This design was run with modified .lib files in place of the original ASAP7 PDK's. Gate delays, capacitances and power were changed (see the excerpt below), so these are not the results of the original ASAP7. The PDK's .lef, .gds and wire RC files are unchanged.

### src/rtl/tile_sched_ctrl_pkg.sv
// Shared definitions for the tile scheduler controller.
// Holds the default parameter widths and the sequencer state encoding
// used by tile_sched_ctrl and its launcher sub-module.
package tile_sched_ctrl_pkg;

    localparam int unsigned DEF_NUM_TAGS = 2;
    localparam int unsigned DEF_TILE_W   = 16;
    localparam int unsigned DEF_REUSE_W  = 3;

    typedef enum logic [1:0] {
        ST_IDLE  = 2'd0,
        ST_REQ   = 2'd1,
        ST_FLUSH = 2'd2,
        ST_DRAIN = 2'd3
    } sched_state_e;

endpackage

### src/rtl/tile_sched_ctrl_sched_launcher.sv
// sched_launcher: one engine launcher (load, compute or store).
// Pulses start_o when the engine's tag is available, the engine is idle
// and fewer than limit_i starts have been issued; tracks the busy flag
// and the issue count, and reports when the count reaches target_i.
// Ports:
//   clk, reset     - clock, synchronous active-high reset
//   clear_i        - job acceptance; zeroes the issue count and busy flag
//   en_i           - a job is in flight
//   tag_ready_i    - engine tag available
//   done_i         - engine completion pulse
//   limit_i        - issue allowed while issued < limit_i
//   target_i       - total issues expected for the job
//   start_o        - one-cycle engine launch pulse
//   tag_done_o     - done_i qualified by busy (stray dones are dropped)
//   busy_o         - engine running
//   at_target_o    - issue count equals target_i
module sched_launcher #(
    parameter int unsigned CNT_W = 19
) (
    input  logic             clk,
    input  logic             reset,
    input  logic             clear_i,
    input  logic             en_i,
    input  logic             tag_ready_i,
    input  logic             done_i,
    input  logic [CNT_W-1:0] limit_i,
    input  logic [CNT_W-1:0] target_i,
    output logic             start_o,
    output logic             tag_done_o,
    output logic             busy_o,
    output logic             at_target_o
);

    logic             busy_q;
    logic             busy_d;
    logic [CNT_W-1:0] issued_q;
    logic [CNT_W-1:0] issued_d;

    // Requiring !busy_q means start can never coincide with a counted done.
    assign start_o     = en_i && tag_ready_i && !busy_q && (issued_q < limit_i);
    assign tag_done_o  = done_i && busy_q;
    assign busy_o      = busy_q;
    assign at_target_o = (issued_q == target_i);

    // Next-state for the busy flag and issue counter.
    always_comb begin
        busy_d   = busy_q;
        issued_d = issued_q;
        if (clear_i) begin
            busy_d   = 1'b0;
            issued_d = {CNT_W{1'b0}};
        end else if (start_o) begin
            busy_d   = 1'b1;
            issued_d = issued_q + {{(CNT_W-1){1'b0}}, 1'b1};
        end else if (tag_done_o) begin
            busy_d   = 1'b0;
        end else begin
            busy_d   = busy_q;
        end
    end

    // Launcher state registers.
    always_ff @(posedge clk) begin
        if (reset) begin
            busy_q   <= 1'b0;
            issued_q <= {CNT_W{1'b0}};
        end else begin
            busy_q   <= busy_d;
            issued_q <= issued_d;
        end
    end

endmodule

### src/rtl/tile_sched_ctrl.sv
// tile_sched_ctrl: double-buffered tile scheduling controller.
// Accepts a job (tile count, passes per tile, store enable), requests one
// tag per (tile, pass) from the tag synchronizer in tile-major order, then
// flushes and drains. Three launchers issue load / compute / store starts
// concurrently with the sequencer.
// Ports:
//   clk, reset                  - clock, synchronous active-high reset
//   cfg_*                       - job request handshake and configuration
//   busy, job_done              - status and one-cycle completion pulse
//   tag_req/tag_reuse/block_done, tag_ready/tag_done - tag synchronizer
//   *_tag_ready, *_tag_done     - per-engine tag availability / release
//   *_start, *_done             - engine launch and completion pulses
module tile_sched_ctrl
    import tile_sched_ctrl_pkg::*;
#(
    parameter int unsigned NUM_TAGS = DEF_NUM_TAGS,
    parameter int unsigned TILE_W   = DEF_TILE_W,
    parameter int unsigned REUSE_W  = DEF_REUSE_W
) (
    input  logic               clk,
    input  logic               reset,
    input  logic               cfg_valid,
    output logic               cfg_ready,
    input  logic [TILE_W-1:0]  cfg_num_tiles,
    input  logic [REUSE_W-1:0] cfg_passes,
    input  logic               cfg_store_en,
    output logic               busy,
    output logic               job_done,
    output logic               tag_req,
    output logic               tag_reuse,
    output logic               block_done,
    input  logic               tag_ready,
    input  logic               tag_done,
    input  logic               ldmem_tag_ready,
    input  logic               compute_tag_ready,
    input  logic               stmem_tag_ready,
    output logic               ld_start,
    output logic               cp_start,
    output logic               st_start,
    input  logic               ld_done,
    input  logic               cp_done,
    input  logic               st_done,
    output logic               ldmem_tag_done,
    output logic               compute_tag_done,
    output logic               stmem_tag_done
);

    localparam int unsigned CNT_W = TILE_W + REUSE_W;

    // Tag rotation lives in the external synchronizer; the controller only
    // sequences requests, so the tag count does not shape any logic here.
    if (NUM_TAGS == 0) begin : g_no_tags
    end

    sched_state_e       state_q, state_d;
    logic [TILE_W-1:0]  num_tiles_q, num_tiles_d;
    logic [REUSE_W-1:0] passes_q, passes_d;
    logic               store_en_q, store_en_d;
    logic [TILE_W-1:0]  tile_q, tile_d;
    logic [REUSE_W-1:0] pass_q, pass_d;
    logic [CNT_W-1:0]   grants_q, grants_d;
    logic               job_done_q, job_done_d;

    logic               accept_s;
    logic               active_s;
    logic               drain_ok_s;
    logic [CNT_W-1:0]   ld_target_s, cp_target_s, st_target_s;
    logic               ld_busy_s, cp_busy_s, st_busy_s;
    logic               ld_at_s, cp_at_s, st_at_s;

    assign accept_s    = cfg_valid && (state_q == ST_IDLE);
    assign active_s    = (state_q != ST_IDLE);
    assign ld_target_s = CNT_W'(num_tiles_q);
    assign cp_target_s = CNT_W'(num_tiles_q) * CNT_W'(passes_q);
    assign st_target_s = store_en_q ? CNT_W'(num_tiles_q) : {CNT_W{1'b0}};
    assign drain_ok_s  = tag_done && !ld_busy_s && !cp_busy_s && !st_busy_s
                         && ld_at_s && cp_at_s && st_at_s;

    assign cfg_ready  = (state_q == ST_IDLE);
    assign busy       = active_s;
    assign job_done   = job_done_q;
    assign tag_req    = (state_q == ST_REQ);
    assign tag_reuse  = (state_q == ST_REQ) && (pass_q != {REUSE_W{1'b0}});
    assign block_done = (state_q == ST_FLUSH);

    // Sequencer next-state: job latch, (tile, pass) walk, flush and drain.
    always_comb begin
        state_d     = state_q;
        num_tiles_d = num_tiles_q;
        passes_d    = passes_q;
        store_en_d  = store_en_q;
        tile_d      = tile_q;
        pass_d      = pass_q;
        grants_d    = grants_q;
        job_done_d  = 1'b0;
        case (state_q)
            ST_IDLE: begin
                if (cfg_valid) begin
                    num_tiles_d = cfg_num_tiles;
                    // Zero passes means one pass.
                    passes_d    = (cfg_passes == {REUSE_W{1'b0}}) ?
                                  {{(REUSE_W-1){1'b0}}, 1'b1} : cfg_passes;
                    store_en_d  = cfg_store_en;
                    tile_d      = {TILE_W{1'b0}};
                    pass_d      = {REUSE_W{1'b0}};
                    grants_d    = {CNT_W{1'b0}};
                    // An empty job completes without touching the synchronizer.
                    if (cfg_num_tiles == {TILE_W{1'b0}}) begin
                        job_done_d = 1'b1;
                    end else begin
                        state_d = ST_REQ;
                    end
                end else begin
                    state_d = ST_IDLE;
                end
            end
            ST_REQ: begin
                if (tag_ready) begin
                    grants_d = grants_q + {{(CNT_W-1){1'b0}}, 1'b1};
                    if (pass_q == passes_q - {{(REUSE_W-1){1'b0}}, 1'b1}) begin
                        pass_d = {REUSE_W{1'b0}};
                        if (tile_q == num_tiles_q - {{(TILE_W-1){1'b0}}, 1'b1}) begin
                            state_d = ST_FLUSH;
                        end else begin
                            tile_d = tile_q + {{(TILE_W-1){1'b0}}, 1'b1};
                        end
                    end else begin
                        pass_d = pass_q + {{(REUSE_W-1){1'b0}}, 1'b1};
                    end
                end else begin
                    state_d = ST_REQ;
                end
            end
            ST_FLUSH: begin
                state_d = ST_DRAIN;
            end
            ST_DRAIN: begin
                if (drain_ok_s) begin
                    state_d    = ST_IDLE;
                    job_done_d = 1'b1;
                end else begin
                    state_d = ST_DRAIN;
                end
            end
            default: begin
                state_d = ST_IDLE;
            end
        endcase
    end

    // Sequencer registers.
    always_ff @(posedge clk) begin
        if (reset) begin
            state_q     <= ST_IDLE;
            num_tiles_q <= {TILE_W{1'b0}};
            passes_q    <= {REUSE_W{1'b0}};
            store_en_q  <= 1'b0;
            tile_q      <= {TILE_W{1'b0}};
            pass_q      <= {REUSE_W{1'b0}};
            grants_q    <= {CNT_W{1'b0}};
            job_done_q  <= 1'b0;
        end else begin
            state_q     <= state_d;
            num_tiles_q <= num_tiles_d;
            passes_q    <= passes_d;
            store_en_q  <= store_en_d;
            tile_q      <= tile_d;
            pass_q      <= pass_d;
            grants_q    <= grants_d;
            job_done_q  <= job_done_d;
        end
    end

    sched_launcher #(.CNT_W(CNT_W)) u_ld_launch (
        .clk         (clk),
        .reset       (reset),
        .clear_i     (accept_s),
        .en_i        (active_s),
        .tag_ready_i (ldmem_tag_ready),
        .done_i      (ld_done),
        .limit_i     (ld_target_s),
        .target_i    (ld_target_s),
        .start_o     (ld_start),
        .tag_done_o  (ldmem_tag_done),
        .busy_o      (ld_busy_s),
        .at_target_o (ld_at_s)
    );

    // Compute may only run on tags already granted.
    sched_launcher #(.CNT_W(CNT_W)) u_cp_launch (
        .clk         (clk),
        .reset       (reset),
        .clear_i     (accept_s),
        .en_i        (active_s),
        .tag_ready_i (compute_tag_ready),
        .done_i      (cp_done),
        .limit_i     (grants_q),
        .target_i    (cp_target_s),
        .start_o     (cp_start),
        .tag_done_o  (compute_tag_done),
        .busy_o      (cp_busy_s),
        .at_target_o (cp_at_s)
    );

    sched_launcher #(.CNT_W(CNT_W)) u_st_launch (
        .clk         (clk),
        .reset       (reset),
        .clear_i     (accept_s),
        .en_i        (active_s),
        .tag_ready_i (stmem_tag_ready),
        .done_i      (st_done),
        .limit_i     (st_target_s),
        .target_i    (st_target_s),
        .start_o     (st_start),
        .tag_done_o  (stmem_tag_done),
        .busy_o      (st_busy_s),
        .at_target_o (st_at_s)
    );

endmodule
### config.mk
export PLATFORM = asap7
export DESIGN_NAME = tile_sched_ctrl
export DESIGN_NICKNAME = d
export VERILOG_FILES = /design/src/rtl/tile_sched_ctrl_pkg.sv /design/src/rtl/tile_sched_ctrl_sched_launcher.sv /design/src/rtl/tile_sched_ctrl.sv
export SDC_FILE = /design/constraint.sdc
export NUM_CORES = 1
export LEC_CHECK = 0
export ABC_AREA = 0
export ABC_CLOCK_PERIOD_IN_PS = 1730
export BC_NLDM_LIB_FILES = /design/modified/asap7sc7p5t_AO_RVT_FF_nldm_211120.lib /design/modified/asap7sc7p5t_INVBUF_RVT_FF_nldm_220122.lib /design/modified/asap7sc7p5t_OA_RVT_FF_nldm_211120.lib /design/modified/asap7sc7p5t_SIMPLE_RVT_FF_nldm_211120.lib /design/modified/asap7sc7p5t_SEQ_RVT_FF_nldm_220123.lib
export BUFFER_PORTS_ARGS = -buffer_cell BUFx3_ASAP7_75t_R
export CAP_MARGIN = 25
export CELL_PAD_IN_SITES_DETAIL_PLACEMENT = 0
export CELL_PAD_IN_SITES_GLOBAL_PLACEMENT = 1
export CORE_MARGIN = 1
export CORE_UTILIZATION = 45
export CORNER = BC
export CTS_CLUSTER_DIAMETER = 10
export DETAILED_ROUTE_END_ITERATION = 8
export PLACE_DENSITY = 0.81
export SETUP_SLACK_MARGIN = 20.0
export SYNTH_ARGS = -nofsm -noshare
export SYNTH_HDL_FRONTEND = slang
export SYNTH_SLANG_ARGS = --single-unit
export TNS_END_PERCENT = 20
### constraint.sdc
# times in ps, capacitances in fF
create_clock -name clk -period 1730 [get_ports clk]
set_input_delay 259.5 -clock clk [delete_from_list [all_inputs] [get_ports clk]]
set_output_delay 259.5 -clock clk [all_outputs]
set_load 2 [all_outputs]
### asap7_excerpts/config.mk
# From asap7/config.mk (excerpt)
# A value set with ?= is a default, which the design's own settings replace.
export DONT_USE_CELLS          = *x1p*_ASAP7* *xp*_ASAP7*
export DONT_USE_CELLS          += SDF* ICG*
export IO_PLACER_H             ?= M4
export IO_PLACER_V             ?= M5
export MIN_ROUTING_LAYER       ?= M2
export MIN_CLK_ROUTING_LAYER   ?= M4
export MAX_ROUTING_LAYER       ?= M7
### asap7_excerpts/tech.lef
# From asap7/lef/asap7_tech_1x_201209.lef (excerpt)
LAYER M1
  TYPE ROUTING ;
  DIRECTION VERTICAL ;
  PITCH 0.036 ;
  WIDTH 0.018 ;
END M1
LAYER M2
  TYPE ROUTING ;
  DIRECTION HORIZONTAL ;
  WIDTH 0.018 ;
  PITCH 0.045 0.036 ;
END M2
LAYER M3
  TYPE ROUTING ;
  DIRECTION VERTICAL ;
  PITCH 0.036 ;
  WIDTH 0.018 ;
END M3
LAYER M4
  TYPE ROUTING ;
  DIRECTION HORIZONTAL ;
  PITCH 0.048 ;
  WIDTH 0.024 ;
END M4
LAYER M5
  TYPE ROUTING ;
  DIRECTION VERTICAL ;
  PITCH 0.048 ;
  WIDTH 0.024 ;
END M5
LAYER M6
  TYPE ROUTING ;
  DIRECTION HORIZONTAL ;
  PITCH 0.064 ;
  WIDTH 0.032 ;
END M6
LAYER M7
  TYPE ROUTING ;
  DIRECTION VERTICAL ;
  PITCH 0.064 ;
  WIDTH 0.032 ;
  TYPE ROUTING ;
  DIRECTION VERTICAL ;
END M7
# From asap7/lef/asap7sc7p5t_28_R_1x_220121a.lef (excerpt)
SITE asap7sc7p5t
  CLASS CORE ;
  SIZE 0.054 BY 0.270 ;
END asap7sc7p5t
### asap7_excerpts/setRC.tcl
# From asap7/setRC.tcl (excerpt)
# kohm/um and fF/um, for estimates until the routed wires are extracted.
set_layer_rc -layer M2 -resistance 4.62311E-02 -capacitance 1.84542E-01
set_layer_rc -layer M3 -resistance 3.63251E-02 -capacitance 1.53955E-01
set_layer_rc -layer M4 -resistance 2.03083E-02 -capacitance 1.89434E-01
set_layer_rc -layer M5 -resistance 1.93005E-02 -capacitance 1.71593E-01
set_layer_rc -layer M6 -resistance 1.18619E-02 -capacitance 1.76146E-01
set_layer_rc -layer M7 -resistance 1.25311E-02 -capacitance 1.47030E-01
set_wire_rc -signal -resistance 3.23151E-02 -capacitance 1.73323E-01
set_wire_rc -clock -resistance 5.13971E-02 -capacitance 1.44549E-01
### asap7_excerpts/modified/cells.lib
/* modified .lib (not the original values) */
/* An excerpt, not the whole library; the values are the modified ones that the flow read. Cells:
   for some kinds of gate, the type with the most instances after synthesis (run 1). It also covers
   part of the worst setup path after synthesis (run 1). Some of that path's arcs have their delay
   table, with only the index points near the path's slews and loads. Of an arc's conditions, only
   those that set its delay on the path are kept. Further tables are examples, with their first few
   index points only. Units and nominal conditions, the same in each file, are given once.
   Everything else is left out. */
/* /design/modified/asap7sc7p5t_AO_RVT_FF_nldm_211120.lib (modified) */
library (asap7sc7p5t_AO_RVT_FF_nldm_211120) {
  delay_model : table_lookup;
  capacitive_load_unit (1,ff);
  leakage_power_unit : "1pW";
  time_unit : "1ps";
  voltage_unit : "1V";
  input_threshold_pct_fall : 50;
  input_threshold_pct_rise : 50;
  nom_voltage : 0.77;
  output_threshold_pct_fall : 50;
  output_threshold_pct_rise : 50;
  slew_lower_threshold_pct_fall : 10;
  slew_lower_threshold_pct_rise : 10;
  slew_upper_threshold_pct_fall : 90;
  slew_upper_threshold_pct_rise : 90;
  lu_table_template (delay_template_7x7_x1) {
    variable_1 : input_net_transition;
    variable_2 : total_output_net_capacitance;
  }
  cell (AO21x1_ASAP7_75t_R) {
    area : 0.08748;
    leakage_power () {
      value : 43.468;
    }
    pin (Y) {
      direction : output;
      function : "(A1 * A2) + (B)";
      timing () {
        related_pin : "A1";
        timing_sense : positive_unate;
        timing_type : combinational;
        cell_rise (delay_template_7x7_x1) {
          index_1 ("5, 10");
          index_2 ("0.72, 1.44, 2.88");
          values ( \
            "20.3041, 24.0497, 30.7588", \
            "21.7498, 25.5016, 32.2017" \
          );
        }
      }
    }
    pin (A1) {
      direction : input;
      capacitance : 0.73781;
    }
    pin (A2) {
      direction : input;
      capacitance : 0.754666;
    }
    pin (B) {
      direction : input;
      capacitance : 0.755011;
    }
  }
}
/* /design/modified/asap7sc7p5t_INVBUF_RVT_FF_nldm_220122.lib (modified) */
library (asap7sc7p5t_INVBUF_RVT_FF_nldm_211120) {
  lu_table_template (delay_template_7x7_x1) {
    variable_1 : input_net_transition;
    variable_2 : total_output_net_capacitance;
  }
  cell (BUFx2_ASAP7_75t_R) {
    area : 0.0729;
    leakage_power () {
      value : 48.708;
    }
    pin (Y) {
      direction : output;
      function : "A";
      timing () {
        related_pin : "A";
        timing_sense : positive_unate;
        timing_type : combinational;
        cell_rise (delay_template_7x7_x1) {
          index_1 ("5, 10, 20");
          index_2 ("1.44, 2.88");
          values ( \
            "17.8379, 21.0527", \
            "19.9812, 23.1878", \
            "23.7797, 26.9663" \
          );
        }
      }
    }
    pin (A) {
      direction : input;
      capacitance : 0.525108;
    }
  }
  cell (INVx1_ASAP7_75t_R) {
    area : 0.04374;
    leakage_power () {
      value : 14.3511;
    }
    pin (Y) {
      direction : output;
      function : "!A";
      timing () {
        related_pin : "A";
        timing_sense : negative_unate;
        timing_type : combinational;
        cell_rise (delay_template_7x7_x1) {
          index_1 ("5, 10, 20");
          index_2 ("0.72, 1.44");
          values ( \
            "7.00136, 9.66353", \
            "8.99378, 11.9305", \
            "11.8134, 15.7143" \
          );
        }
      }
    }
    pin (A) {
      direction : input;
      capacitance : 0.827296;
    }
  }
}
/* /design/modified/asap7sc7p5t_OA_RVT_FF_nldm_211120.lib (modified) */
library (asap7sc7p5t_OA_RVT_FF_nldm_211120) {
  lu_table_template (delay_template_7x7_x1) {
    variable_1 : input_net_transition;
    variable_2 : total_output_net_capacitance;
  }
  power_lut_template (power_template_7x7_x1) {
    variable_1 : input_transition_time;
    variable_2 : total_output_net_capacitance;
  }
  cell (OA211x2_ASAP7_75t_R) {
    area : 0.11664;
    leakage_power () {
      value : 64.8233;
    }
    pin (Y) {
      direction : output;
      function : "(A1 * B * C) + (A2 * B * C)";
      timing () {
        related_pin : "C";
        timing_sense : positive_unate;
        timing_type : combinational;
        when : "(A1 * A2 * B)";
        cell_fall (delay_template_7x7_x1) {
          index_1 ("10, 20, 40");
          index_2 ("2.88, 5.76");
          values ( \
            "50.2254, 57.5826", \
            "55.4495, 62.7827", \
            "66.7333, 74.0455" \
          );
        }
      }
      internal_power () {
        related_pin : "C";
        when : "(!A1 * A2 * B)";
        rise_power (power_template_7x7_x1) {
          index_1 ("5, 10, 20");
          index_2 ("1.44, 2.88");
          values ( \
            "0.367644, 0.377255", \
            "0.364235, 0.37352", \
            "0.360003, 0.367848" \
          );
        }
      }
    }
    pin (A1) {
      direction : input;
      capacitance : 0.535754;
    }
    pin (A2) {
      direction : input;
      capacitance : 0.564715;
    }
    pin (B) {
      direction : input;
      capacitance : 0.432647;
    }
    pin (C) {
      direction : input;
      capacitance : 0.442788;
    }
  }
  cell (OA21x2_ASAP7_75t_R) {
    area : 0.10206;
    pin (Y) {
      direction : output;
      function : "(A1 * B) + (A2 * B)";
      timing () {
        related_pin : "B";
        timing_sense : positive_unate;
        timing_type : combinational;
        when : "(A1 * !A2)";
        cell_fall (delay_template_7x7_x1) {
          index_1 ("5, 10, 20");
          index_2 ("1.44, 2.88");
          values ( \
            "19.8235, 23.2628", \
            "22.4527, 25.8938", \
            "27.3878, 30.8608" \
          );
        }
      }
    }
    pin (A1) {
      direction : input;
      capacitance : 0.612173;
    }
    pin (A2) {
      direction : input;
      capacitance : 0.642005;
    }
    pin (B) {
      direction : input;
      capacitance : 0.629958;
    }
  }
}
/* /design/modified/asap7sc7p5t_SIMPLE_RVT_FF_nldm_211120.lib (modified) */
library (asap7sc7p5t_SIMPLE_RVT_FF_nldm_250407) {
  lu_table_template (delay_template_7x7) {
    variable_1 : input_net_transition;
    variable_2 : total_output_net_capacitance;
  }
  power_lut_template (power_template_7x7) {
    variable_1 : input_transition_time;
    variable_2 : total_output_net_capacitance;
  }
  cell (AND3x1_ASAP7_75t_R) {
    area : 0.08748;
    cell_leakage_power : 25.1481;
    leakage_power () {
      value : 25.1481;
    }
    pin (Y) {
      direction : output;
      function : "(A * B * C)";
      timing () {
        related_pin : "A";
        timing_sense : positive_unate;
        timing_type : combinational;
        cell_fall (delay_template_7x7) {
          index_1 ("5, 10, 20");
          index_2 ("1.44, 2.88, 5.76");
          values ( \
            "14.739, 18.9599, 27.1006", \
            "16.6783, 20.9194, 29.063", \
            "19.6776, 23.9912, 32.1641" \
          );
        }
      }
    }
    pin (A) {
      direction : input;
      capacitance : 0.79052;
    }
    pin (B) {
      direction : input;
      capacitance : 0.741061;
    }
    pin (C) {
      direction : input;
      capacitance : 0.780955;
    }
  }
  cell (MAJx2_ASAP7_75t_R) {
    area : 0.13122;
    cell_leakage_power : 86.049;
    leakage_power () {
      value : 86.049;
    }
    pin (Y) {
      direction : output;
      function : "(A * B) + (A * C) + (B * C)";
      timing () {
        related_pin : "A";
        timing_sense : positive_unate;
        timing_type : combinational;
        cell_rise (delay_template_7x7) {
          index_1 ("5, 10");
          index_2 ("1.44, 2.88");
          values ( \
            "24.2814, 28.0381", \
            "26.3917, 30.1426" \
          );
        }
      }
    }
    pin (A) {
      direction : input;
      capacitance : 0.627085;
    }
    pin (B) {
      direction : input;
      capacitance : 1.18816;
    }
    pin (C) {
      direction : input;
      capacitance : 1.02321;
    }
  }
  cell (NAND2x1_ASAP7_75t_R) {
    area : 0.08748;
    cell_leakage_power : 43.0835;
    leakage_power () {
      value : 43.0835;
    }
    pin (Y) {
      direction : output;
      function : "(!A) + (!B)";
      timing () {
        related_pin : "A";
        timing_sense : negative_unate;
        timing_type : combinational;
        cell_rise (delay_template_7x7) {
          index_1 ("5, 10, 20");
          index_2 ("0.72, 1.44, 2.88");
          values ( \
            "13.1058, 16.4897, 23.0673", \
            "15.8758, 19.2799, 25.9023", \
            "20.7774, 24.8276, 31.7112" \
          );
        }
      }
    }
    pin (A) {
      direction : input;
      capacitance : 0.884764;
    }
    pin (B) {
      direction : input;
      capacitance : 0.886051;
    }
  }
  cell (NOR2x1_ASAP7_75t_R) {
    area : 0.08748;
    cell_leakage_power : 28.4412;
    leakage_power () {
      value : 28.4412;
    }
    pin (Y) {
      direction : output;
      function : "(!A * !B)";
      timing () {
        related_pin : "A";
        timing_sense : negative_unate;
        timing_type : combinational;
        cell_rise (delay_template_7x7) {
          index_1 ("5, 10");
          index_2 ("0.72, 1.44, 2.88");
          values ( \
            "11.2577, 14.392, 20.5223", \
            "13.2798, 16.5141, 22.6751" \
          );
        }
      }
    }
    pin (A) {
      direction : input;
      capacitance : 0.904235;
    }
    pin (B) {
      direction : input;
      capacitance : 0.916478;
    }
  }
  cell (OR2x2_ASAP7_75t_R) {
    area : 0.08748;
    pin (Y) {
      direction : output;
      function : "(A) + (B)";
      timing () {
        related_pin : "A";
        timing_sense : positive_unate;
        timing_type : combinational;
        cell_fall (delay_template_7x7) {
          index_1 ("20, 40");
          index_2 ("1.44, 2.88, 5.76");
          values ( \
            "26.2537, 29.4712, 34.8372", \
            "30.76, 34.0846, 39.5971" \
          );
        }
      }
    }
    pin (A) {
      direction : input;
      capacitance : 0.660237;
    }
    pin (B) {
      direction : input;
      capacitance : 0.657848;
    }
  }
  cell (OR3x1_ASAP7_75t_R) {
    area : 0.08748;
    cell_leakage_power : 37.1314;
    leakage_power () {
      value : 37.1314;
    }
    pin (Y) {
      direction : output;
      function : "(A) + (B) + (C)";
    }
    pin (A) {
      direction : input;
      capacitance : 0.751749;
    }
    pin (B) {
      direction : input;
      capacitance : 0.705165;
    }
    pin (C) {
      direction : input;
      capacitance : 0.743208;
    }
  }
  cell (XNOR2x2_ASAP7_75t_R) {
    area : 0.16038;
    cell_leakage_power : 67.9206;
    leakage_power () {
      value : 67.9206;
    }
    pin (Y) {
      direction : output;
      function : "(A * B) + (!A * !B)";
      timing () {
        related_pin : "A";
        timing_sense : non_unate;
        timing_type : combinational;
        cell_rise (delay_template_7x7) {
          index_1 ("5, 10, 20");
          index_2 ("1.44, 2.88, 5.76");
          values ( \
            "29.8588, 33.1239, 38.9858", \
            "31.5226, 34.7954, 40.6515", \
            "34.4346, 37.7032, 43.5744" \
          );
        }
      }
      internal_power () {
        related_pin : "B";
        rise_power (power_template_7x7) {
          index_1 ("5, 10");
          index_2 ("1.44, 2.88");
          values ( \
            "1.94752, 1.97825", \
            "1.92891, 1.95781" \
          );
        }
      }
    }
    pin (A) {
      direction : input;
      capacitance : 1.19046;
    }
    pin (B) {
      direction : input;
      capacitance : 1.11577;
    }
  }
}
/* /design/modified/asap7sc7p5t_SEQ_RVT_FF_nldm_220123.lib (modified) */
library (asap7sc7p5t_SEQ_RVT_FF_nldm_220123) {
  lu_table_template (delay_template_7x7) {
    variable_1 : input_net_transition;
    variable_2 : total_output_net_capacitance;
  }
  power_lut_template (passive_power_template_7x1) {
    variable_1 : input_transition_time;
  }
  cell (DFFHQNx1_ASAP7_75t_R) {
    area : 0.2916;
    leakage_power () {
      value : 113.024;
    }
    pin (QN) {
      direction : output;
      function : "IQN";
      timing () {
        related_pin : "CLK";
        timing_sense : non_unate;
        timing_type : rising_edge;
        cell_rise (delay_template_7x7) {
          index_1 ("5, 10, 20");
          index_2 ("0.72, 1.44");
          values ( \
            "47.932, 52.6624", \
            "50.1655, 54.8394", \
            "53.8062, 58.5395" \
          );
        }
      }
    }
    pin (CLK) {
      direction : input;
      capacitance : 0.54811;
      internal_power () {
        when : "(!D * !QN)";
        fall_power (passive_power_template_7x1) {
          index_1 ("5, 10, 20");
          values ( \
            "0.883225, 0.876096, 0.86975" \
          );
        }
      }
    }
    pin (D) {
      direction : input;
      capacitance : 0.652417;
    }
    ff (IQN,IQNN) {
      clocked_on : "CLK";
      next_state : "!D";
    }
  }
}
Results with the modified .lib:
# --- Word-level counts from Yosys, hierarchy flattened ---
# Index checks and enable logic that the tools add are counted.
totals:
  regBits: 121
  output_inout_bits: 12
op_classes:
  add_sub_neg: 8
  n_mul: 1
  order_cmp: 3
  n_eq_ne: 15
  n_mux: 31
  reduce_logical: 37
op_table:
  columns: ["op", "count"]
  rows:
  - ["$mux W16", 5]
  - ["$add A19 B1 Y19 const B", 4]
  - ["$eq A19 B16 Y1", 2]
  - ["$lt A19 B16 Y1", 2]
  - ["$mux W19", 2]
  - ["$pmux W19 S2", 1]
  - ["$pmux W16 S2", 1]
  - ["$logic_and A1 B1 Y1", 20]
  - ["$eq A19 B19 Y1", 1]
  - ["$lt A19 B19 Y1", 1]
  - ["$mul A16 B3 Y19", 1]
  - ["$add A16 B1 Y16 const B", 1]
  - ["$eq A16 B16 Y1", 1]
  - ["$logic_not A16 Y1", 1]
  - ["$sub A16 B1 Y16 const B", 1]
  - ["$mux W2", 6]
  - ["$mux W3", 4]
  - ["$reduce_bool A2 Y1", 5]
  - ["$mux W1", 9]
  - ["$pmux W2 S4", 1]
  - ["$ne A3 B2 Y1 const B", 2]
  - ["$pmux W3 S2", 1]
  - ["$reduce_and A3 Y1", 2]
  - ["$reduce_and A5 Y1", 1]
  - ["other kinds (15)", 20]

# --- Depth between registers and ports, before layout ---
# Gate-level depths: netlist (run 1).
depth:
  depth_word: 9
  mapped_depth: 15
  depth_no_buf: 14

# --- Modules after synthesis ---
# Synthesis (run 1) repeated with hierarchy kept, for this count alone.
unflattened:
  cells_unflattened: 1230
  area_unflattened_um2: 154.504
modules_own_cells:
  columns: ["mod", "instances", "cells_per_inst", "area_each_um2", "seq_area_each_um2"]
  rows:
  - ["sched_launcher", 3, 192, 25.967, 5.832]
  - ["tile_sched_ctrl", 1, 654, 76.603, 17.788]

# --- Worst setup path before layout (run 1) ---
# OpenSTA, ideal clock, no wires.
synth_timing:
  path_type: "input -> output"
  from: "input port ldmem_tag_ready"
  to: "output port ld_start"
  arrival_ps: 387.2
  required_ps: 1470.5
  path_slack_ps: 1083.3
  cell_stages: 4
  cell_sequence: "AND3x1 > OA21x2 > OA211x2 > OR2x2"
synth_via:
  elab_chain_len: 3
synth_rtl:
  columns: ["item", "line", "rtl"]
  rows:
  - ["start: declaration", "tile_sched_ctrl.sv:34", "input logic ldmem_tag_ready,"]
  - ["$logic_and A1 B1 Y1 (3 in a row)", "tile_sched_ctrl_sched_launcher.sv:40", "assign start_o = en_i && tag_ready_i && !busy_q && (issued_q < limit_i);"]
  - ["end: declaration", "tile_sched_ctrl.sv:37", "output logic ld_start,"]
# Every way passes these cells.

# --- Final worst setup path (run 1) ---
layout_timing:
  from: "register num_tiles_q[2]"
  to: "output port st_start"
layout_via:
  elab_chain_len: 3
layout_rtl:
  columns: ["item", "line", "rtl"]
  rows:
  - ["start: declaration", "tile_sched_ctrl.sv:56", "logic [TILE_W-1:0] num_tiles_q, num_tiles_d;"]
  - ["start signal: assignment", "tile_sched_ctrl.sv:155", "num_tiles_q <= {TILE_W{1'b0}};"]
  - ["start signal: assignment", "tile_sched_ctrl.sv:164", "num_tiles_q <= num_tiles_d;"]
  - ["$mux W16", "tile_sched_ctrl.sv:75", "assign st_target_s = store_en_q ? CNT_W'(num_tiles_q) : {CNT_W{1'b0}};"]
  - ["$lt A19 B16 Y1", "tile_sched_ctrl_sched_launcher.sv:40", null]
  - ["$logic_and A1 B1 Y1", "tile_sched_ctrl_sched_launcher.sv:40", null]
  - ["end: declaration", "tile_sched_ctrl.sv:39", "output logic st_start,"]
# Every way passes these cells.

# --- Cells and area after synthesis (run 1), for the excerpt's cell types ---
synth_cell_usage:
  columns: ["cell", "count", "total_area_um2"]
  rows:
  - ["DFFHQNx1", 121, 35.284]
  - ["INVx1", 102, 4.461]
  - ["XNOR2x2", 82, 13.151]
  - ["NOR2x1", 76, 6.648]
  - ["AND3x1", 62, 5.424]
  - ["NAND2x1", 62, 5.424]
  - ["OA211x2", 60, 6.998]
  - ["OR3x1", 59, 5.161]
  - ["OR2x2", 58, 5.074]
  - ["BUFx2", 57, 4.155]
  - ["AO21x1", 45, 3.937]
  - ["OA21x2", 42, 4.287]
  - ["MAJx2", 16, 2.100]
  - ["other types (35)", 329, 41.130]
  - ["all cells", 1171, 143.234]

# --- Slew, load and delay along the worst setup path after synthesis (run 1) ---
# OpenSTA, ideal clock, no wires.
synth_path_start:
  path_type: "input -> output"
  port_arrival_ps: 259.5
synth_arcs:
  columns: ["cell", "arc", "edge_in_out", "input_transition_ps", "load_cap_fF", "arc_delay_ps"]
  rows:
  - ["AND3x1", "A->Y", "fall->fall", 0.0, 2.12, 14.8]
  - ["OA21x2", "B->Y", "fall->fall", 15.5, 1.99, 26.5]
  - ["OA211x2", "C->Y", "fall->fall", 16.9, 3.73, 56.0]
  - ["OR2x2", "A->Y", "fall->fall", 26.9, 2.61, 30.5]
synth_path_end:
  arrival_ps: 387.2
  required_ps: 1470.5
  path_slack_ps: 1083.3

Results with the modified .lib:
==> flow_summary.yaml, run 1 <==
cts:
  cts_setup_buffers: 0
  cts-resized-gates: 0
  cts_tree: "done"
  clock_sinks: 121
  cts_root_buffer: "BUFx4"
  clkTransAtPathRegs_ps: 17
  numCtsBuffers: 17
  htreeDepth: 4
  cts_hold_buf: 0
  clkLatencyLatePin_ps: 89
  cts_max_path_buffers: 2
floorplanning:
  die-height_um: 19.8
  die-area_um2: 394
  num_io_pins: 43
  die_w_um: 19.8
  rows: 65
  core_um2: 312
  start_util_pct: 45.9
worst_hold_path:
  whs_path_depth: 1
  worstHoldEndpoint: "u_ld_launch.issued_q[17]$_SDFFE_PP0P_"
  worstHoldStart: "u_ld_launch.issued_q[17]$_SDFFE_PP0P_"
  hold_path.class: "flop to flop"
setup_path:
  crit_type: "flop to output pin"
  crit_fanout: 17
  rr_endpoint: "job_done$_SDFF_PP0_"
  cp.required_ps: 1471
  r2r-start: "passes_q[2]$_SDFFE_PP0P_"
  reg2reg_depth: 12
  reg2reg_setup_slack_ps: 983
  start_kind: "flop"
  arrival_ps: 619
  endpoint_kind: "output pin"
logic_synthesis:
  yosysTopAreaCell: "DFFHQNx1"
  netlist.area_leader.share_pct: 24.6
  synth_area_um2: 143
  synth_nets: 1215
  avgSynthCellArea_um2: 0.122
  async_reset_ff_share_pct: 0
  synth_warnings: 1
  synthTopCellsByArea: "DFFHQNx1 (25%), XNOR2x2 (9.2%), OA211x2 (4.9%)"
  synth_cells: 1171
  synth-seq-area-share_pct: 24.6
  synth_seq_cells: 121
  synth_ff_type: "DFFHQNx1"
  synth_cell_types: 48
layout:
  final_layout_size_suffix_gt1_share_pct: 38.2
  fin_nets: 1205
  area_growth_pct: 6.52
  antenna_cells: 0
  utilization_pct: 48.9
global_route:
  grt_max_degree: 45
  track_usage_pct: 9.83
  grt_pass1_wl_mm: 4.87
  grt.overflow.total: 0
  grt_pass1_vias: 9233
timing:
  rsz0062_at_grt: "false"
  tns_ps: 0
  finalSetupViolations: 0
  finClkSkew_ps: 6.46
  tightest_slew_ps: 221
  period_share_pct: 50.8
  hold_viol_final: 0
  whs_ps: 59.1
  slew_violations: 0
  fin_crit_ps: 878
  fmax_ghz: 1.14
  setup_ws_ps: 852
  slew_headroom_pct: 30.9
place:
  gp_congestion: 0.630
  dp_slack_ps: 959
  place_hpwl_mm: 2.40
  io_buffers: 42
routing:
  first_pass_iters: 4
  drcViolationCount: 0
  drt_iter0_markers: 246
  wl_per_cell_um: 2.43
  routed_wl_mm: 3.17
  ant_nets: 0
  vias: 10400
  viasPerCell: 8.01
power:
  pwr_density_cell_nw_per_um2: 2690
  worst_ir_drop_vdd_mv: 0.881
  p_leak_nw: 59.1
job:
  drv_cap: 0
outcome:
  status: "finished, final reports clean"
cells by family after synthesis:
family | share of synthesized area, %
XOR/XNOR | 12.4
buffers and inverters | 7.51
AO/OA/AOI/OAI | 20.9
flip-flops | 24.6
AND/OR/NAND/NOR | 31.3
adder cells (fa/ha/maj) | 3.32
how the worst max path moves through the flow:
stage	endpoint	from	cells past startpoint	slack (ps)
detailed placement	st_start	num_tiles_q[2]$_SDFFE_PP0P_	10	959
floorplan	ld_start	ldmem_tag_ready	4	1083
finish	st_start	num_tiles_q[2]$_SDFFE_PP0P_	10	852
global route	st_start	num_tiles_q[2]$_SDFFE_PP0P_	10	831
CTS	st_start	num_tiles_q[2]$_SDFFE_PP0P_	10	858
global placement	st_start	num_tiles_q[2]$_SDFFE_PP0P_	10	965
per-stage QoR:
stage	total power [mW]	instance area [µm²]	cells
2_1_floorplan	0.223	143	1171
3_3_place_gp	0.232	145	1272
3_5_place_dp	0.232	145	1272
4_1_cts	0.411	153	1304
5_1_grt	0.418	153	1304
6_report	0.411	153	1304
registers in the layout, indices dropped and copies added, names as in the netlist:
signal / flops
u_cp_launch.issued_q: 19
job_done: 1
state_q: 2
u_ld_launch.issued_q: 19
u_st_launch.issued_q: 19
store_en_q: 1
u_cp_launch.busy_o: 1
grants_q: 19
passes_q: 3
pass_q: 3
u_ld_launch.busy_o: 1
num_tiles_q: 16
u_st_launch.busy_o: 1
tile_q: 16
metal layers:
layer	vias up	global-route usage [%]	wire, µm
M2	5832	23.8	1320
M6	0	0	0
M1	4047	-	-
M3	526	19.6	1540
M4	43	2.28	253
M7	-	0	0
M5	0	1.91	55
cell usage in the layout (no fill, tap or decap), types with 6 or more instances in the layout:
cell	Yosys	final
AND2x2	60	60
AND3x1	62	62
AND4x1	28	28
AND5x1	21	21
AO21x1	45	45
AO22x1	11	11
AOI211x1	9	9
AOI21x1	14	14
AOI22x1	6	6
BUFx10	0	16
BUFx24	0	6
BUFx3	11	45
DFFHQNx1	121	121
FAx1	13	13
INVx1	102	102
MAJx2	16	16
NAND2x1	62	62
NOR2x1	76	75
NOR3x1	6	6
OA211x2	60	60
OA21x2	42	42
OAI21x1	28	28
OR2x2	58	58
OR3x1	59	59
OR4x1	25	25
OR5x1	17	17
XNOR2x2	82	82
XOR2x2	23	23
power by group:
group	internal, mW	leakage (nW)	total [mW]	switching (mW)
clock network	0.131	4.10	0.183	0.0520
registers	0.131	14.9	0.140	0.00988
logic	0.0555	40.1	0.0872	0.0317
synthesized netlist by cell type, types with 45 or more instances:
cell type and instances:
AND3x1 62, AND2x2 60, OA211x2 60, OR3x1 59
DFFHQNx1 121, NAND2x1 62, INVx1 102, AO21x1 45
NOR2x1 76, BUFx2 57, OR2x2 58, XNOR2x2 82
cell type report:
class	count	area, µm²
Fill cell	1656	159
Clock inverter	4	0.365
Timing Repair Buffer	45	3.94
Multi-Input combinational cell	869	97.2
Sequential cell	121	35.3
Tap cell	130	3.79
Clock buffer	28	7.19
Inverter	107	4.77
critical path, stage by stage, from the launching register on:
cell and delay, ps:
DFFHQNx1 121, INVx1 36, AO22x1 47, NAND2x1 26, AO221x1 45, AO21x1 29
AOI211x1 22, OA222x2 42, OAI21x1 56, INVx2 56, BUFx3 41
Note: power is estimated with default switching activity, not from simulation.
==> inputs of run 2 (changes only) <==
--- a/config.mk
+++ b/config.mk
@@ -6,7 +6,7 @@
 export NUM_CORES = 1
 export LEC_CHECK = 0
 export ABC_AREA = 0
-export ABC_CLOCK_PERIOD_IN_PS = 1730
+export ABC_CLOCK_PERIOD_IN_PS = 810
 export BC_NLDM_LIB_FILES = /design/modified/asap7sc7p5t_AO_RVT_FF_nldm_211120.lib /design/modified/asap7sc7p5t_INVBUF_RVT_FF_nldm_220122.lib /design/modified/asap7sc7p5t_OA_RVT_FF_nldm_211120.lib /design/modified/asap7sc7p5t_SIMPLE_RVT_FF_nldm_211120.lib /design/modified/asap7sc7p5t_SEQ_RVT_FF_nldm_220123.lib
 export BUFFER_PORTS_ARGS = -buffer_cell BUFx3_ASAP7_75t_R
 export CAP_MARGIN = 25
==> constraint.sdc (replaced) <==
# times in ps, capacitances in fF
create_clock -name clk -period 810 [get_ports clk]
set_input_delay 121.5 -clock clk [delete_from_list [all_inputs] [get_ports clk]]
set_output_delay 121.5 -clock clk [all_outputs]
set_load 2 [all_outputs]
Results with the modified .lib:
==> flow_summary.yaml, run 2 (same netlist as run 1, synthesis figures left out) <==
outcome:
  status: "finished, final reports clean"
timing:
  rsz0062_at_grt: "false"
  slew_headroom_pct: 43.9
  hold_viol_final: 0
  fmax_ghz: 1.33
  tightest_slew_ps: 180
  tns_ps: 0
  finClkSkew_ps: 7.02
  period_share_pct: 92.6
  fin_crit_ps: 750
  finalSetupViolations: 0
  slew_violations: 0
layout:
  fin_area_um2: 151
  fillerInstances: 1625
  mostFrequentLayoutCell: "DFFHQNx1"
  final_layout_size_suffix_gt1_share_pct: 38.4
  fin_cells: 1307
  area_growth_pct: 5.67
  final_cell_mix: "DFFHQNx1 (121), INVx1 (102), XNOR2x2 (82), NOR2x1 (75)"
  fin_nets: 1210
  utilization_pct: 48.5
  antenna_cells: 0
global_route:
  grt_pass1_wl_mm: 4.96
  m2_usage_pct: 24.3
  grt.overflow.total: 0
  grt_pass1_vias: 9443
  m3_usage_pct: 20.2
  track_usage_pct: 10.0
  grt_max_degree: 53
  busiest_layer: "M2"
  m4_usage_pct: 2.01
setup_path:
  arrival_ps: 629
  cp_slowest_cell: "DFFHQNx1"
  reg2reg_depth: 12
  r2r-start: "num_tiles_q[2]$_SDFFE_PP0P_"
  rr_endpoint: "state_q[0]$_SDFFE_PP0P_"
  start_kind: "flop"
  reg2reg_setup_slack_ps: 82
  crit_fanout: 17
  crit_type: "flop to output pin"
  endpoint_kind: "output pin"
  cp.required_ps: 689
  slowest_delay_ps: 124
  crit_chain: "INVx1 -> AO22x1 -> NAND2x1 -> AO221x1 -> AO21x1 -> AOI211x1 -> OA222x2 -> OAI21x1 -> INVx2 -> BUFx3"
power:
  p_sw_uw: 191
  intPower_uw: 608
  seq_power_share_pct: 37.0
  worst_ir_drop_vdd_mv: 1.55
  clockPowerShare_pct: 39.0
  p_leak_nw: 58.4
  pwr-share-comb_pct: 24.0
  fin_total_pwr_uw: 799
  swShare_pct: 23.9
  pwr_density_cell_nw_per_um2: 5280
routing:
  routed_wl_mm: 3.21
  vias: 10600
  ant_nets: 0
  wl_per_cell_um: 2.45
  drcViolationCount: 0
  drt_iter0_markers: 251
  viasPerCell: 8.09
  first_pass_iters: 4
floorplanning:
  start_util_pct: 45.9
  core_um2: 312
  die-height_um: 19.8
  die-area_um2: 394
  die_w_um: 19.8
  num_io_pins: 43
  rows: 65
job:
  drv_cap: 0
worst_hold_path:
  hold_path.class: "input port to flop"
  worstHoldStart: "cfg_num_tiles[10]"
  worstHoldEndpoint: "num_tiles_q[10]$_SDFFE_PP0P_"
  whs_path_depth: 2
cts:
  clkLatencyLatePin_ps: 91
  clkTransAtPathRegs_ps: 18
  cts-resized-gates: 0
  cts_tree: "done"
  htreeDepth: 4
  cts_hold_buf: 0
  cts_setup_buffers: 0
  numCtsBuffers: 17
  cts_root_buffer: "BUFx4"
  clock_sinks: 121
  cts_max_path_buffers: 2
place:
  dpl-instance-area_um2: 146
  place_hpwl_mm: 2.41
  io_buffers: 42
  dp_cells: 1277
  gp_congestion: 0.618
## run 2: cell count changes in the layout (fill, tap and decap cells not counted), sizes merged
cell | before | now
BUF | 73 | 77
INV | 111 | 110
## run 2: worst max path at each step
stage / startpoint / to / slack [ps] / cells past startpoint
after floorplan: passes_q[2]$_SDFFE_PP0P_ / job_done$_SDFF_PP0_ / 174 / 14
after global placement: num_tiles_q[2]$_SDFFE_PP0P_ / job_done$_SDFF_PP0_ / 105 / 12
after detailed placement: num_tiles_q[2]$_SDFFE_PP0P_ / job_done$_SDFF_PP0_ / 96 / 12
after CTS: num_tiles_q[2]$_SDFFE_PP0P_ / st_start / 67 / 10
after global routing: num_tiles_q[2]$_SDFFE_PP0P_ / st_start / 44 / 10
final: num_tiles_q[2]$_SDFFE_PP0P_ / st_start / 60 / 10
## run 2: cell type report
cell class	count	area (µm²)	area share (%)
Clock buffer	27	5.66	3.74
Timing Repair Buffer	50	4.43	2.93
Clock inverter	3	0.175	0.116
Inverter	107	4.77	3.15
Tap cell	130	3.79	2.50
Multi-Input combinational cell	869	97.2	64.3
Sequential cell	121	35.3	23.3
## run 2: worst max-delay path: cells and delay by family (launching register included)
family | cells | cell delay, ps
buf+inv | 3 | 136
flops | 1 | 124
simple gates | 1 | 25
compound gates | 6 | 245
## run 2: per-layer routing
metal	wire length, µm	up-vias
M6	0	0
M2	1330	5874
M3	1560	595
M4	262	51
M1	-	4057
M7	0	-
M5	50	0
## run 2: metrics by stage
stage,setup WS (ps),hold slack [ps]
final,59.9,54.6
after global routing,44.2,50.2
after CTS,66.6,50.0
after detailed placement,95.9,57.6
after global placement,105,57.0
after floorplan,174,55.5
## run 2: power groups by stage
stage	registers [mW]	logic (mW)	clock network [mW]
2_1_floorplan	0.292	0.184	0
3_3_place_gp	0.305	0.190	0
3_5_place_dp	0.305	0.190	0
4_1_cts	0.295	0.191	0.314
5_1_grt	0.296	0.197	0.322
6_report	0.296	0.192	0.312
==> inputs of run 3 (changes only) <==
==> constraint.sdc (replaced) <==
# times in ps, capacitances in fF
create_clock -name clk -period 810 [get_ports clk]
set_input_delay 162 -clock clk [delete_from_list [all_inputs] [get_ports clk]]
set_output_delay 162 -clock clk [all_outputs]
set_load 2 [all_outputs]
Results with the modified .lib:
==> flow_summary.yaml, run 3 (same netlist as run 1, synthesis figures left out) <==
outcome:
  status: "finished, final reports clean"
setup_path:
  cp_slowest_cell: "DFFHQNx1"
  arrival_ps: 585
  cp_num_buf_inv: 3
  crit_chain: "INVx1 -> AO22x1 -> NAND2x1 -> AO21x1 -> AOI211x1 -> OA222x2 -> OAI21x1 -> INVx2 -> BUFx3"
  slowest_delay_ps: 108
  endpoint_kind: "output pin"
  cp_top_family: "compound AO/OA/AOI/OAI gates"
  crit_fanout: 16
  cp.required_ps: 648
  start_kind: "flop"
  crit_type: "flop to output pin"
global_route:
  grt_pass1_wl_mm: 4.95
  grt.overflow.total: 0
  track_usage_pct: 10.0
  grt_pass1_vias: 9434
  grt_max_degree: 46
timing:
  slew_violations: 0
  fmax_ghz: 1.34
  rsz0062_at_grt: "false"
  whs_ps: 58.5
  tns_ps: 0
  setup_ws_ps: 62.6
  slew_headroom_pct: 27.3
  finClkSkew_ps: 6.56
  period_share_pct: 92.3
  finalSetupViolations: 0
  fin_crit_ps: 747
  hold_viol_final: 0
  tightest_slew_ps: 233
power:
  seq_power_share_pct: 32.6
  p_leak_nw: 60.0
  worst_ir_drop_vdd_mv: 1.72
  swShare_pct: 22.6
  clockPowerShare_pct: 45.6
  p_sw_uw: 202
  intPower_uw: 694
  pwr_density_cell_nw_per_um2: 5830
  pwr-share-comb_pct: 21.8
place:
  dp_slack_ps: 137
  dp_cells: 1281
  io_buffers: 42
  gp_congestion: 0.633
  place_hpwl_mm: 2.45
layout:
  fillerInstances: 1637
  fin_nets: 1214
  seq_area_um2: 35.3
  fin_cells: 1313
  antenna_cells: 0
  final_cell_mix: "DFFHQNx1 (119), INVx1 (102), XNOR2x2 (82), NOR2x1 (75)"
  final_layout_size_suffix_gt1_share_pct: 38.9
  mostFrequentLayoutCell: "DFFHQNx1"
  area_growth_pct: 7.43
  multi_input_area_um2: 97.2
cts:
  cts_tree: "done"
  clkLatencyLatePin_ps: 90
  cts_max_path_buffers: 2
  cts_setup_buffers: 0
  clock_sinks: 121
  htreeDepth: 4
  cts_root_buffer: "BUFx4"
  clkTransAtPathRegs_ps: 18
  numCtsBuffers: 17
routing:
  viasPerCell: 8.03
  vias: 10500
  wl_per_cell_um: 2.47
  first_pass_iters: 4
  drcViolationCount: 0
  ant_nets: 0
  drt_iter0_markers: 198
  routed_wl_mm: 3.24
floorplanning:
  core_um2: 312
  start_util_pct: 45.9
  die-height_um: 19.8
  die_w_um: 19.8
  die-area_um2: 394
  num_io_pins: 43
  rows: 65
job:
  drv_cap: 0
worst_hold_path:
  hold_path.class: "flop to flop"
[run 3: changes by cell type in the layout (fill, tap and decap cells not counted)]
cell      previous run  this run
BUFx24               1         6
BUFx3               49        52
INVx4                0         3
BUFx4f               4         0
DFFHQNx1           121       119
BUFx6f               1         2
INVx2                7         5
BUFx4                2         1
DFFHQNx2             0         2
BUFx16f              4         5
[run 3: final timing paths]
kind	slack [ps]	endpoint	from	cells past startpoint
max	63	st_start	num_tiles_q[5]$_SDFFE_PP0P_	9
min	59	u_ld_launch.issued_q[16]$_SDFFE_PP0P_	u_ld_launch.issued_q[16]$_SDFFE_PP0P_	1
max reg2reg	132	state_q[0]$_SDFFE_PP0P_	passes_q[0]$_SDFFE_PP0P_	13
min reg2reg	59	u_ld_launch.issued_q[16]$_SDFFE_PP0P_	u_ld_launch.issued_q[16]$_SDFFE_PP0P_	1
[run 3: what timing repair did]
item,CTS,global route
endpoints found under the setup margin,0,1
hold buffers,0,0
resized for setup,0,2
[run 3: layout make-up]
type                       count  share of cell area [%]
sequential                   121                    22.9
clock buffer                  28                    4.94
tap                          130                    2.46
inverter                     107                    3.10
timing repair buffer          54                    3.15
multi-input combinational    869                    63.2
clock inverter                 4                   0.208
[run 3: stage by stage]
stage,total power [mW],utilization [%],cell area [µm²]
after floorplan,0.476,-,143
after global placement,0.496,46.8,146
after detailed placement,0.496,46.8,146
after CTS,0.897,49.3,154
after global routing,0.912,49.4,154
final,0.897,49.4,154
[run 3: power by group through the flow]
stage	clock (mW)	sequential, mW	combinational, mW
CTS	0.410	0.292	0.195
floorplan	0	0.292	0.184
finish	0.409	0.293	0.195
global route	0.419	0.293	0.201
global placement	0	0.302	0.194
detailed placement	0	0.302	0.194
[run 3: layer usage]
| metal | share of wire [%] | vias up | track usage, % | wire length, µm |
|---|---|---|---|---|
| M7 | 0 | - | 0 | 0 |
| M3 | 49 | 542 | 20.0 | 1580 |
| M6 | 0 | 0 | 0 | 0 |
| M4 | 8.4 | 56 | 2.48 | 273 |
| M1 | - | 4065 | - | - |
| M2 | 41 | 5872 | 24.0 | 1320 |
| M5 | 1.8 | 2 | 2.04 | 58 |
